**src/rtl/hazard_stall_sequencer_pkg.sv**
```systemverilog
// ============================================================================
// Module : hazard_stall_sequencer_pkg
// Brief  : Shared types, stall-length constants and register-match helper
//          for the decode-stage hazard stall sequencer.
// Rev    : 1.0  initial release
// ============================================================================
`default_nettype none

package hazard_stall_sequencer_pkg;

   typedef enum logic [0:0] {
      RUN   = 1'b0,
      STALL = 1'b1
   } state_e;

   localparam logic [1:0] LOAD_USE_STALL    = 2'd1;
   localparam logic [1:0] BR_ALU_STALL      = 2'd1;
   localparam logic [1:0] BR_LOAD_EX_STALL  = 2'd2;
   localparam logic [1:0] BR_LOAD_MEM_STALL = 2'd1;
   localparam logic [4:0] REG_ZERO          = 5'd0;

   // $0 is hardwired, so a write to it never creates a dependency.
   function automatic logic reg_match(input logic [4:0] dst,
                                      input logic [4:0] rs,
                                      input logic [4:0] rt,
                                      input logic       use_rt);
      return (dst != REG_ZERO) && ((dst == rs) || (use_rt && (dst == rt)));
   endfunction

endpackage

`default_nettype wire

```
**src/rtl/hazard_stall_sequencer_if.sv**
```systemverilog
// ============================================================================
// Module : hazard_stall_sequencer_if
// Brief  : Decode-stage hazard inputs and pipeline-control outputs.
// Rev    : 1.0  initial release
// ============================================================================
`default_nettype none

interface hazard_stall_sequencer_if;
   logic [4:0] IF_IDRs;
   logic [4:0] IF_IDRt;
   logic       IF_IDUsesRt;
   logic       IF_IDBranch;
   logic       IF_IDJumpReg;
   logic       BranchTaken;
   logic       Jump;
   logic       ID_EXRegWrite;
   logic       ID_EXMemRead;
   logic [4:0] ID_EXRegDst;
   logic       EX_MemMemRead;
   logic [4:0] EX_MemRegDst;
   logic       PCWrite;
   logic       IF_IDWrite;
   logic       HazardDetect_Mux;
   logic       IF_IDFlush;

   modport master (
      output IF_IDRs, IF_IDRt, IF_IDUsesRt, IF_IDBranch, IF_IDJumpReg,
             BranchTaken, Jump, ID_EXRegWrite, ID_EXMemRead, ID_EXRegDst,
             EX_MemMemRead, EX_MemRegDst,
      input  PCWrite, IF_IDWrite, HazardDetect_Mux, IF_IDFlush
   );

   modport slave (
      input  IF_IDRs, IF_IDRt, IF_IDUsesRt, IF_IDBranch, IF_IDJumpReg,
             BranchTaken, Jump, ID_EXRegWrite, ID_EXMemRead, ID_EXRegDst,
             EX_MemMemRead, EX_MemRegDst,
      output PCWrite, IF_IDWrite, HazardDetect_Mux, IF_IDFlush
   );
endinterface

`default_nettype wire

```
**src/rtl/hazard_stall_sequencer_calc.sv**
```systemverilog
// ============================================================================
// Module : hazard_stall_calc
// Brief  : Combinational stall-length (0..2) computation from the ID operands
//          against the ID/EX and EX/MEM destinations.
// Rev    : 1.0  initial release
// ============================================================================
`default_nettype none

module hazard_stall_calc
   import hazard_stall_sequencer_pkg::*;
(
   input  logic [4:0] IF_IDRs,
   input  logic [4:0] IF_IDRt,
   input  logic       IF_IDUsesRt,
   input  logic       IF_IDBranch,
   input  logic       IF_IDJumpReg,
   input  logic       ID_EXRegWrite,
   input  logic       ID_EXMemRead,
   input  logic [4:0] ID_EXRegDst,
   input  logic       EX_MemMemRead,
   input  logic [4:0] EX_MemRegDst,
   output logic [1:0] stall_n
);

   logic use_rt;
   logic match_ex;
   logic match_mem;
   logic br_like;

   always_comb begin
      // jr only reads rs, whatever the rt field happens to hold.
      use_rt    = IF_IDUsesRt && !IF_IDJumpReg;
      match_ex  = reg_match(ID_EXRegDst, IF_IDRs, IF_IDRt, use_rt);
      match_mem = reg_match(EX_MemRegDst, IF_IDRs, IF_IDRt, use_rt);
      br_like   = IF_IDBranch || IF_IDJumpReg;

      stall_n = 2'd0;
      if (ID_EXMemRead && match_ex && (stall_n < LOAD_USE_STALL))
         stall_n = LOAD_USE_STALL;
      if (br_like && ID_EXRegWrite && !ID_EXMemRead && match_ex && (stall_n < BR_ALU_STALL))
         stall_n = BR_ALU_STALL;
      if (br_like && EX_MemMemRead && match_mem && (stall_n < BR_LOAD_MEM_STALL))
         stall_n = BR_LOAD_MEM_STALL;
      if (br_like && ID_EXMemRead && match_ex && (stall_n < BR_LOAD_EX_STALL))
         stall_n = BR_LOAD_EX_STALL;
   end

endmodule

`default_nettype wire

```
**src/rtl/hazard_stall_sequencer.sv**
```systemverilog
// ============================================================================
// Module : hazard_stall_sequencer
// Brief  : Decode-stage stall/flush sequencer: PC/IF-ID enables, ID/EX bubble
//          select and IF/ID flush. Optional STALL_COUNTER_EN builds a
//          saturating stall-cycle counter on StallCycles.
// Rev    : 1.0  initial release
// ============================================================================
`default_nettype none

module hazard_stall_sequencer
   import hazard_stall_sequencer_pkg::*;
#(
   parameter int CNT_W = 16
) (
   input  logic                 Clk,
   input  logic                 Reset,
   hazard_stall_sequencer_if.slave bus,
   output logic [CNT_W-1:0]     StallCycles
);

   state_e     state_q, state_d;
   logic [1:0] rem_q, rem_d;
   logic [1:0] stall_n;

   hazard_stall_calc u_calc (
      .IF_IDRs      (bus.IF_IDRs),
      .IF_IDRt      (bus.IF_IDRt),
      .IF_IDUsesRt  (bus.IF_IDUsesRt),
      .IF_IDBranch  (bus.IF_IDBranch),
      .IF_IDJumpReg (bus.IF_IDJumpReg),
      .ID_EXRegWrite(bus.ID_EXRegWrite),
      .ID_EXMemRead (bus.ID_EXMemRead),
      .ID_EXRegDst  (bus.ID_EXRegDst),
      .EX_MemMemRead(bus.EX_MemMemRead),
      .EX_MemRegDst (bus.EX_MemRegDst),
      .stall_n      (stall_n)
   );

   always_comb begin
      state_d = state_q;
      rem_d   = rem_q;
      case (state_q)
         RUN: begin
            if (stall_n == BR_LOAD_EX_STALL) begin
               state_d = STALL;
               rem_d   = stall_n - 2'd2;
            end
         end
         STALL: begin
            if (rem_q == 2'd0) state_d = RUN;
            else               rem_d   = rem_q - 2'd1;
         end
         default: state_d = RUN;
      endcase
   end

   always_ff @(posedge Clk or negedge Reset) begin
      if (!Reset) begin
         state_q <= RUN;
         rem_q   <= 2'd0;
      end else begin
         state_q <= state_d;
         rem_q   <= rem_d;
      end
   end

   // A stall always wins over a flush; the branch re-resolves afterwards.
   always_comb begin
      bus.PCWrite          = 1'b1;
      bus.IF_IDWrite       = 1'b1;
      bus.HazardDetect_Mux = 1'b0;
      bus.IF_IDFlush       = 1'b0;
      if (Reset) begin
         if ((state_q == STALL) || (stall_n != 2'd0)) begin
            bus.PCWrite          = 1'b0;
            bus.IF_IDWrite       = 1'b0;
            bus.HazardDetect_Mux = 1'b1;
         end else begin
            bus.IF_IDFlush = (bus.IF_IDBranch && bus.BranchTaken) ||
                             bus.Jump || bus.IF_IDJumpReg;
         end
      end
   end

`ifdef STALL_COUNTER_EN
   logic [CNT_W-1:0] stall_cnt_q, stall_cnt_d;

   always_comb begin
      stall_cnt_d = stall_cnt_q;
      if (!bus.PCWrite && (stall_cnt_q != {CNT_W{1'b1}}))
         stall_cnt_d = stall_cnt_q + 1'b1;
   end

   always_ff @(posedge Clk or negedge Reset) begin
      if (!Reset) stall_cnt_q <= '0;
      else        stall_cnt_q <= stall_cnt_d;
   end

   assign StallCycles = stall_cnt_q;
`else
   assign StallCycles = '0;
`endif

endmodule

`default_nettype wire

```
**src/flat_wrapper.sv**
```systemverilog
// flat-port wrapper written by rule: the top's interface ports become plain ports
module hazard_stall_sequencer_flat import hazard_stall_sequencer_pkg::*;
#(
   parameter int CNT_W = 16
)
  (Clk, Reset, StallCycles, bus_IF_IDRs, bus_IF_IDRt, bus_IF_IDUsesRt, bus_IF_IDBranch, bus_IF_IDJumpReg, bus_BranchTaken, bus_Jump, bus_ID_EXRegWrite, bus_ID_EXMemRead, bus_ID_EXRegDst, bus_EX_MemMemRead, bus_EX_MemRegDst, bus_PCWrite, bus_IF_IDWrite, bus_HazardDetect_Mux, bus_IF_IDFlush);
  hazard_stall_sequencer_if bus_i ();
  input  logic Clk;
  input  logic Reset;
  output logic [CNT_W-1:0] StallCycles;
  input wire logic [$bits(bus_i.IF_IDRs)-1:0] bus_IF_IDRs;
  input wire logic [$bits(bus_i.IF_IDRt)-1:0] bus_IF_IDRt;
  input wire logic [$bits(bus_i.IF_IDUsesRt)-1:0] bus_IF_IDUsesRt;
  input wire logic [$bits(bus_i.IF_IDBranch)-1:0] bus_IF_IDBranch;
  input wire logic [$bits(bus_i.IF_IDJumpReg)-1:0] bus_IF_IDJumpReg;
  input wire logic [$bits(bus_i.BranchTaken)-1:0] bus_BranchTaken;
  input wire logic [$bits(bus_i.Jump)-1:0] bus_Jump;
  input wire logic [$bits(bus_i.ID_EXRegWrite)-1:0] bus_ID_EXRegWrite;
  input wire logic [$bits(bus_i.ID_EXMemRead)-1:0] bus_ID_EXMemRead;
  input wire logic [$bits(bus_i.ID_EXRegDst)-1:0] bus_ID_EXRegDst;
  input wire logic [$bits(bus_i.EX_MemMemRead)-1:0] bus_EX_MemMemRead;
  input wire logic [$bits(bus_i.EX_MemRegDst)-1:0] bus_EX_MemRegDst;
  output wire logic [$bits(bus_i.PCWrite)-1:0] bus_PCWrite;
  output wire logic [$bits(bus_i.IF_IDWrite)-1:0] bus_IF_IDWrite;
  output wire logic [$bits(bus_i.HazardDetect_Mux)-1:0] bus_HazardDetect_Mux;
  output wire logic [$bits(bus_i.IF_IDFlush)-1:0] bus_IF_IDFlush;
  assign bus_i.IF_IDRs = bus_IF_IDRs;
  assign bus_i.IF_IDRt = bus_IF_IDRt;
  assign bus_i.IF_IDUsesRt = bus_IF_IDUsesRt;
  assign bus_i.IF_IDBranch = bus_IF_IDBranch;
  assign bus_i.IF_IDJumpReg = bus_IF_IDJumpReg;
  assign bus_i.BranchTaken = bus_BranchTaken;
  assign bus_i.Jump = bus_Jump;
  assign bus_i.ID_EXRegWrite = bus_ID_EXRegWrite;
  assign bus_i.ID_EXMemRead = bus_ID_EXMemRead;
  assign bus_i.ID_EXRegDst = bus_ID_EXRegDst;
  assign bus_i.EX_MemMemRead = bus_EX_MemMemRead;
  assign bus_i.EX_MemRegDst = bus_EX_MemRegDst;
  assign bus_PCWrite = bus_i.PCWrite;
  assign bus_IF_IDWrite = bus_i.IF_IDWrite;
  assign bus_HazardDetect_Mux = bus_i.HazardDetect_Mux;
  assign bus_IF_IDFlush = bus_i.IF_IDFlush;
  hazard_stall_sequencer #(.CNT_W(CNT_W)) u_core (.Clk(Clk), .Reset(Reset), .bus(bus_i), .StallCycles(StallCycles));
endmodule
```
**config.mk**
```make
export PLATFORM = ihp-sg13g2
export DESIGN_NAME = hazard_stall_sequencer_flat
export DESIGN_NICKNAME = d
export VERILOG_FILES = /design/src/rtl/hazard_stall_sequencer_pkg.sv /design/src/rtl/hazard_stall_sequencer_if.sv /design/src/rtl/hazard_stall_sequencer_calc.sv /design/src/rtl/hazard_stall_sequencer.sv /design/src/flat_wrapper.sv
export SDC_FILE = /design/constraint.sdc
export NUM_CORES = 1
export LEC_CHECK = 0
export BUFFER_PORTS_ARGS = -buffer_cell sg13g2_buf_2
export CAP_MARGIN = 20
export CORE_AREA = 20 20 83 86
export CTS_CLUSTER_DIAMETER = 120
export DETAILED_ROUTE_END_ITERATION = 7
export DIE_AREA = 0 0 103 106
export PLACE_DENSITY = 0.65
export RECOVER_POWER = 100
export SYNTH_ARGS = -nofsm -noshare
export SYNTH_HDL_FRONTEND = slang
export SYNTH_SLANG_ARGS = --single-unit
```
**constraint.sdc**
```tcl
create_clock -name Clk -period 0.8 [get_ports Clk]
set_input_delay 0.04 -clock Clk [delete_from_list [all_inputs] [get_ports Clk]]
set_output_delay 0.04 -clock Clk [all_outputs]
set_load 0.05 [all_outputs]
```
==> flow_metrics.tcl, run 1 <==
set metrics [dict create \
    antenna_cells 0 \
    max-cap-violations 0 \
    power_density_nw_per_um2 414 \
    synth-seq-cells 3 \
    cts_inserted_buffers 3 \
    power.total_w 0.000638 \
    synth_ff_type "dfrbpq_1" \
    cts_root_buf "buf_2" \
    cts.sinks 3 \
    seqPwrFrac_pct 32.0 \
    vdd_drop_max_uv 1450 \
    via_count 642 \
    post-route-period-util_pct 123 \
    core-area_um2 3770 \
    worst_ep_required_time_ns 0.76 \
    antenna_found_initial 0 \
    start_util_pct 26.0 \
    ctsHoldBuffers 0 \
    synthTopCellsByArea "xor2_1, dfrbpq_1, buf_1, o21ai_1, nor4_2" \
    slew_violations 0 \
    ys_seq_area_share_pct 15.0 \
    wl_per_cell_um 23.9 \
    grt_pass1_vias 729 \
    start_kind "primary input" \
    worst_slew_pin_slew_ns 0.170 \
    drive_above_1_share_pct 31.3 \
    dp_slack_ns -0.228 \
    first_pass_iters 4 \
    p_switching_w 0.000229 \
    routed_wl_um 3140 \
    synth_common_cells "xor2_1, buf_1, o21ai_1" \
    fp.dieW_um 103 \
    htree_levels 1 \
    ios 50 \
    path_clk_slew_ns 0.03 \
    p_int_w 0.000409 \
    path_class "in -> out" \
    fillers 265 \
    outcome "finished, violations left" \
    overflow 0 \
    drtIter0Drc 36 \
    drv_fanout 0 \
    comb_power_share_pct 48.1 \
    yosys.area.top_type "xor2_1" \
    globalRouteTotalUtil_pct 4.19 \
    fin_ws_ns -0.182 \
    crit_path_max_incr_delay_ns 0.18 \
    slew-limit-headroom_pct 93.2 \
    syn_area_um2 982 \
    power_frac_clock_pct 19.9 \
    vias_per_cell 4.90 \
    route.detailed.drc 0 \
    period_minus_slack_ns 0.982 \
    post-dp-hpwl_um 2650 \
    ys_warn_count 1 \
    clk_latency_ns 0.14 \
    failed_checks "setup timing" \
    synth_top_area_share_pct 26.6 \
    synthDistinctLibCells 21 \
    crit_fanout 3 \
    crit_path_top_delay_cell "a22oi_1" \
    cts_tree "done" \
    post_synth.cell_area_avg_um2 11.8 \
    rows 16 \
    multiInputGateArea_um2 700 \
    grt_first_pass_wirelength_um 4800 \
    hold_violations 0 \
    fin_skew_ns 0.00389 \
    end_kind "output port" \
    syn_to_final_growth_pct 57.1 \
    synthCells 83 \
    grt_max_degree 7 \
    n_tap_cell 0 \
    rsz0062_at_grt "yes" \
    gp_congestion 0.610 \
    regArea_um2 147 \
    switching_share_pct 35.9 \
    placement.io_buffers 33 \
    cp_cell_sequence "buf_16 -> nor4_2 -> a221oi_1 -> a22oi_1 -> nor2_2 -> o21ai_1 -> buf_4" \
    synth.most_common_cell "xor2_1" \
    leakage_nw 144 \
    fmax_mhz 1020 \
    die_area_um2 10900 \
    hp-class "in -> async" \
    clk_path_buf_depth 2 \
    finalSetupViolCount 6 \
    nets 162 \
    arrival_ns 0.94 \
    ant_nets 0 \
    die_y_um 106 \
]
[final timing paths]
check / from / to / slack (ns) / depth (start not counted)
max: bus_ID_EXRegDst[1] / bus_IF_IDWrite / -0.18 / 7
min: Reset / u_core.state_q / 0.17 / 1
max reg2reg: u_core.state_q / u_core.state_q / 0.19 / 3
min reg2reg: u_core.rem_q[1] / u_core.rem_q[1] / 0.31 / 2
max in group asynchronous: Reset / u_core.rem_q[1] / 0.61 / 1
min in group Clk: bus_ID_EXMemRead / u_core.state_q / 0.19 / 4
[layout by cell type (no fill, tap or decap), drive strengths merged]
cell type / Yosys / layout
tielo: 1 / 16
or3: 2 / 2
dfrbpq: 3 / 3
a21oi: 1 / 1
nand2b: 2 / 2
nand3b: 1 / 1
nor3: 3 / 3
o21ai: 9 / 9
or2: 3 / 3
xor2: 18 / 18
buf: 17 / 49
nor4: 5 / 5
inv: 4 / 5
nor2: 4 / 4
a21o: 1 / 1
a22oi: 2 / 2
nand3: 1 / 1
nor2b: 1 / 1
a221oi: 2 / 2
nand2: 3 / 3
[cell type report]
class	instances	share of cell area (%)
multi-input cells	58	45.4
repair buffers	46	34.0
flip-flops and latches	3	9.53
tie cells	16	7.53
clock buffers	3	1.76
inverters	4	1.41
clock inverters	1	0.353
[registers in the layout, indices dropped and copies added, names as in the netlist]
register	flops
u_core.rem_q	2
u_core.state_q	1
[critical path, delay by kind of cell]
kind,cells,cell delay [ns]
AOI/OAI and AO/OA,3,0.43
buffers and inverters,2,0.23
and+or+nand+nor,2,0.24
[per-layer routing]
layer / up-vias / wire [um] / track usage, %
Metal5: - / 0 / 0
Metal4: 0 / 7 / 0
Metal3: 2 / 1510 / 6.98
Metal2: 290 / 1620 / 10.3
Metal1: 350 / - / -
[metrics by stage]
step	TNS (ns)	cells	util, %	hold WS [ns]	instance area [um^2]
6_report	-0.718	131	40.9	0.169	1540
3_5_place_dp	-1.36	126	35.9	0.254	1350
3_3_place_gp	-1.05	126	35.9	0.253	1350
4_1_cts	-0.780	132	41.2	0.111	1550
5_1_grt	-1.17	131	40.9	0.179	1540
2_1_floorplan	-0.923	98	-	0.137	1090
[timing repair]
action | in CTS | in global routing
pin swaps | 11 | 2
hold endpoints to repair | 0 | 0
endpoints found under the setup margin | 7 | 7
setup buffers | 2 | 1
resized for setup | 15 | 0
[power by group through the flow]
stage / clock network (W) / logic, W / registers (W)
2_1_floorplan: 0 / 0.000179 / 0.000206
3_3_place_gp: 0 / 0.000262 / 0.000206
3_5_place_dp: 0 / 0.000265 / 0.000206
4_1_cts: 0.000129 / 0.000302 / 0.000204
5_1_grt: 0.000141 / 0.000329 / 0.000204
6_report: 0.000127 / 0.000307 / 0.000204
[cells by family after synthesis]
kind of cell    count (synthesis)  share of synthesized area (%)
other cells                     1                          0.739
compound gates                 15                           15.7
flops                           3                           15.0
simple gates                   25                           27.2
xor+xnor                       18                           26.6
buf+inv                        21                           14.8
Power figures use the tool's default switching activity.
==> run 2: changes to the inputs <==
==> constraint.sdc (replaced) <==
create_clock -name Clk -period 0.8 [get_ports Clk]
set_input_delay 0.08 -clock Clk [delete_from_list [all_inputs] [get_ports Clk]]
set_output_delay 0.08 -clock Clk [all_outputs]
set_load 0.05 [all_outputs]
==> run 2 against run 1 <==
Design area rose by 6.0%. Highest routed layer unchanged. Cell count rose by 0.76%. The run still ends with setup timing unresolved. Clock skew fell by 0.0033 ns. Fmax fell by 6.6%. Sequential share of layout area fell by 0.54 points. Hold slack improved by 0.037 ns. Die area did not move. Routed wire length fell by 2.5%. Sequential power barely moved. Register-to-register slack barely moved. Clock power barely moved.
==> flow_metrics.tcl, run 2 (same netlist as run 1, synthesis figures left out) <==
set metrics [dict create \
    crit_path_max_incr_delay_ns 0.17 \
    first_pass_iters 4 \
    n_tap_cell 0 \
    final_common_cell "buf_2" \
    leakage_nw 142 \
    grt_first_pass_wirelength_um 4560 \
    placed_area_um2 1350 \
    fp.dieW_um 103 \
    vdd_drop_max_uv 1150 \
    tns_ns -1.27 \
    path_class "in -> out" \
    placement.io_buffers 33 \
    outcome "finished, violations left" \
    p_int_w 0.000429 \
    gp_congestion 0.611 \
    drv_fanout 0 \
    post-dp-hpwl_um 2650 \
    crit_family "compound AO/OA/AOI/OAI gates" \
    cts_inserted_buffers 3 \
    syn_to_final_growth_pct 66.5 \
    start_util_pct 26.0 \
    switching_share_pct 34.5 \
    rsz0062_at_grt "yes" \
    rr_worst_depth 3 \
    worst_slew_pin_slew_ns 0.167 \
    r2r_start "u_core.state_q" \
    failed_checks "setup timing" \
    drtIter0Drc 21 \
    drive_above_1_share_pct 33.3 \
    ctsHoldBuffers 0 \
    comb_power_share_pct 49.8 \
    ios 50 \
    hp-class "in -> async" \
    layout_common_cells "buf_2, xor2_1, tielo" \
    cts_tree "done" \
    cts_root_buf "buf_2" \
    rows 16 \
    reg_top3 "u_core.rem_q: 2 flops, u_core.state_q: 1 flops" \
    cts.sinks 3 \
    timing.critical_path.buf_inv 2 \
    route.detailed.drc 0 \
    power_density_nw_per_um2 401 \
    hold_violations 0 \
    grt_pass1_vias 712 \
    fin_area_um2 1630 \
    die_area_um2 10900 \
    post-route-period-util_pct 131 \
    finalSetupViolCount 7 \
    htree_levels 1 \
    overflow 0 \
    top_register "u_core.rem_q" \
    arrival_ns 0.97 \
    startpoint "bus_ID_EXRegDst[1]" \
    cp_num_cells 7 \
    period_minus_slack_ns 1.05 \
    fin_util_pct 43.3 \
    slew-limit-headroom_pct 93.3 \
    ant_nets 0 \
    whs_ns 0.206 \
    worst_ep_required_time_ns 0.72 \
    die_y_um 106 \
    globalRouteTotalUtil_pct 3.97 \
    path_clk_slew_ns 0.03 \
    antenna_found_initial 0 \
    vias_per_cell 4.67 \
    fin_ws_ns -0.252 \
    clk_latency_ns 0.13 \
    cp_cell_sequence "buf_16 -> nor4_2 -> a221oi_1 -> a22oi_1 -> nor2_2 -> o21ai_1 -> buf_4" \
    max-cap-violations 0 \
    grt_max_degree 7 \
    clk_path_buf_depth 2 \
    power_frac_clock_pct 19.0 \
    fmax_mhz 951 \
    largest_reg_flops 2 \
    seqPwrFrac_pct 31.2 \
    routed_wl_um 3060 \
    p_switching_w 0.000226 \
    fin_skew_ns 0.000610 \
    wl_per_cell_um 23.2 \
    via_count 617 \
    nets 163 \
    slew_violations 0 \
    end_kind "output port" \
    crit_path_top_delay_cell "a22oi_1" \
    start_kind "primary input" \
    crit_fanout 3 \
    antenna_cells 0 \
    core-area_um2 3770 \
]
## run 2: cell count changes in the layout (fill, tap and decap cells not counted)
cell,previous run,this run
buf_1,14,12
buf_16,2,3
buf_2,27,26
buf_8,3,6
## run 2: metrics by stage
stage                     cells  setup WS, ns  power, W
after detailed placement    125        -0.292  0.000470
after floorplan              98        -0.552  0.000385
final                       132        -0.252  0.000655
after global routing        132        -0.350  0.000692
after global placement      125        -0.261  0.000468
after CTS                   130        -0.261  0.000626
## run 2: per-layer routing
layer | vias to the layer above | GRT usage (%) | wire length [um]
Metal2 | 264 | 9.56 | 1580
Metal4 | 0 | 0 | 2
Metal5 | - | 0 | 0
Metal3 | 2 | 6.71 | 1470
Metal1 | 351 | - | -
## run 2: area by class of cell
type / instances / area, um^2
clock buffers: 3 / 27.2
clock inverters: 1 / 5.44
fillers: 256 / 2140
inverters: 4 / 21.8
multi-input cells: 58 / 700
flip-flops and latches: 3 / 147
tie cells: 16 / 116
repair buffers: 47 / 617
## run 2: final timing paths
path / end / slack (ns)
setup / recovery: bus_IF_IDWrite / -0.25
hold / removal: u_core.state_q / 0.21
setup reg to reg: u_core.state_q / 0.20
hold reg to reg: u_core.rem_q[1] / 0.30
max in group asynchronous: u_core.rem_q[0] / 0.57
min in group Clk: u_core.state_q / 0.24
## run 2: what timing repair did
| action | in CTS | in global routing |
|---|---|---|
| pin swaps | 5 | 9 |
| resized for setup | 12 | 9 |
| setup buffers | 1 | 2 |
| setup endpoints to repair | 7 | 7 |
## run 2: power groups by stage
stage | clock network [W] | logic (W) | registers (W)
6_report | 0.000125 | 0.000326 | 0.000204
5_1_grt | 0.000139 | 0.000349 | 0.000204
4_1_cts | 0.000129 | 0.000293 | 0.000204
3_5_place_dp | 0 | 0.000264 | 0.000206
3_3_place_gp | 0 | 0.000262 | 0.000206
2_1_floorplan | 0 | 0.000179 | 0.000206
## run 2: worst reg2reg max path: stages (launching register included)
cell	delay [ns]
dfrbpq_1	0.18
buf_1	0.11
nor3_2	0.12
nand2b_1	0.08
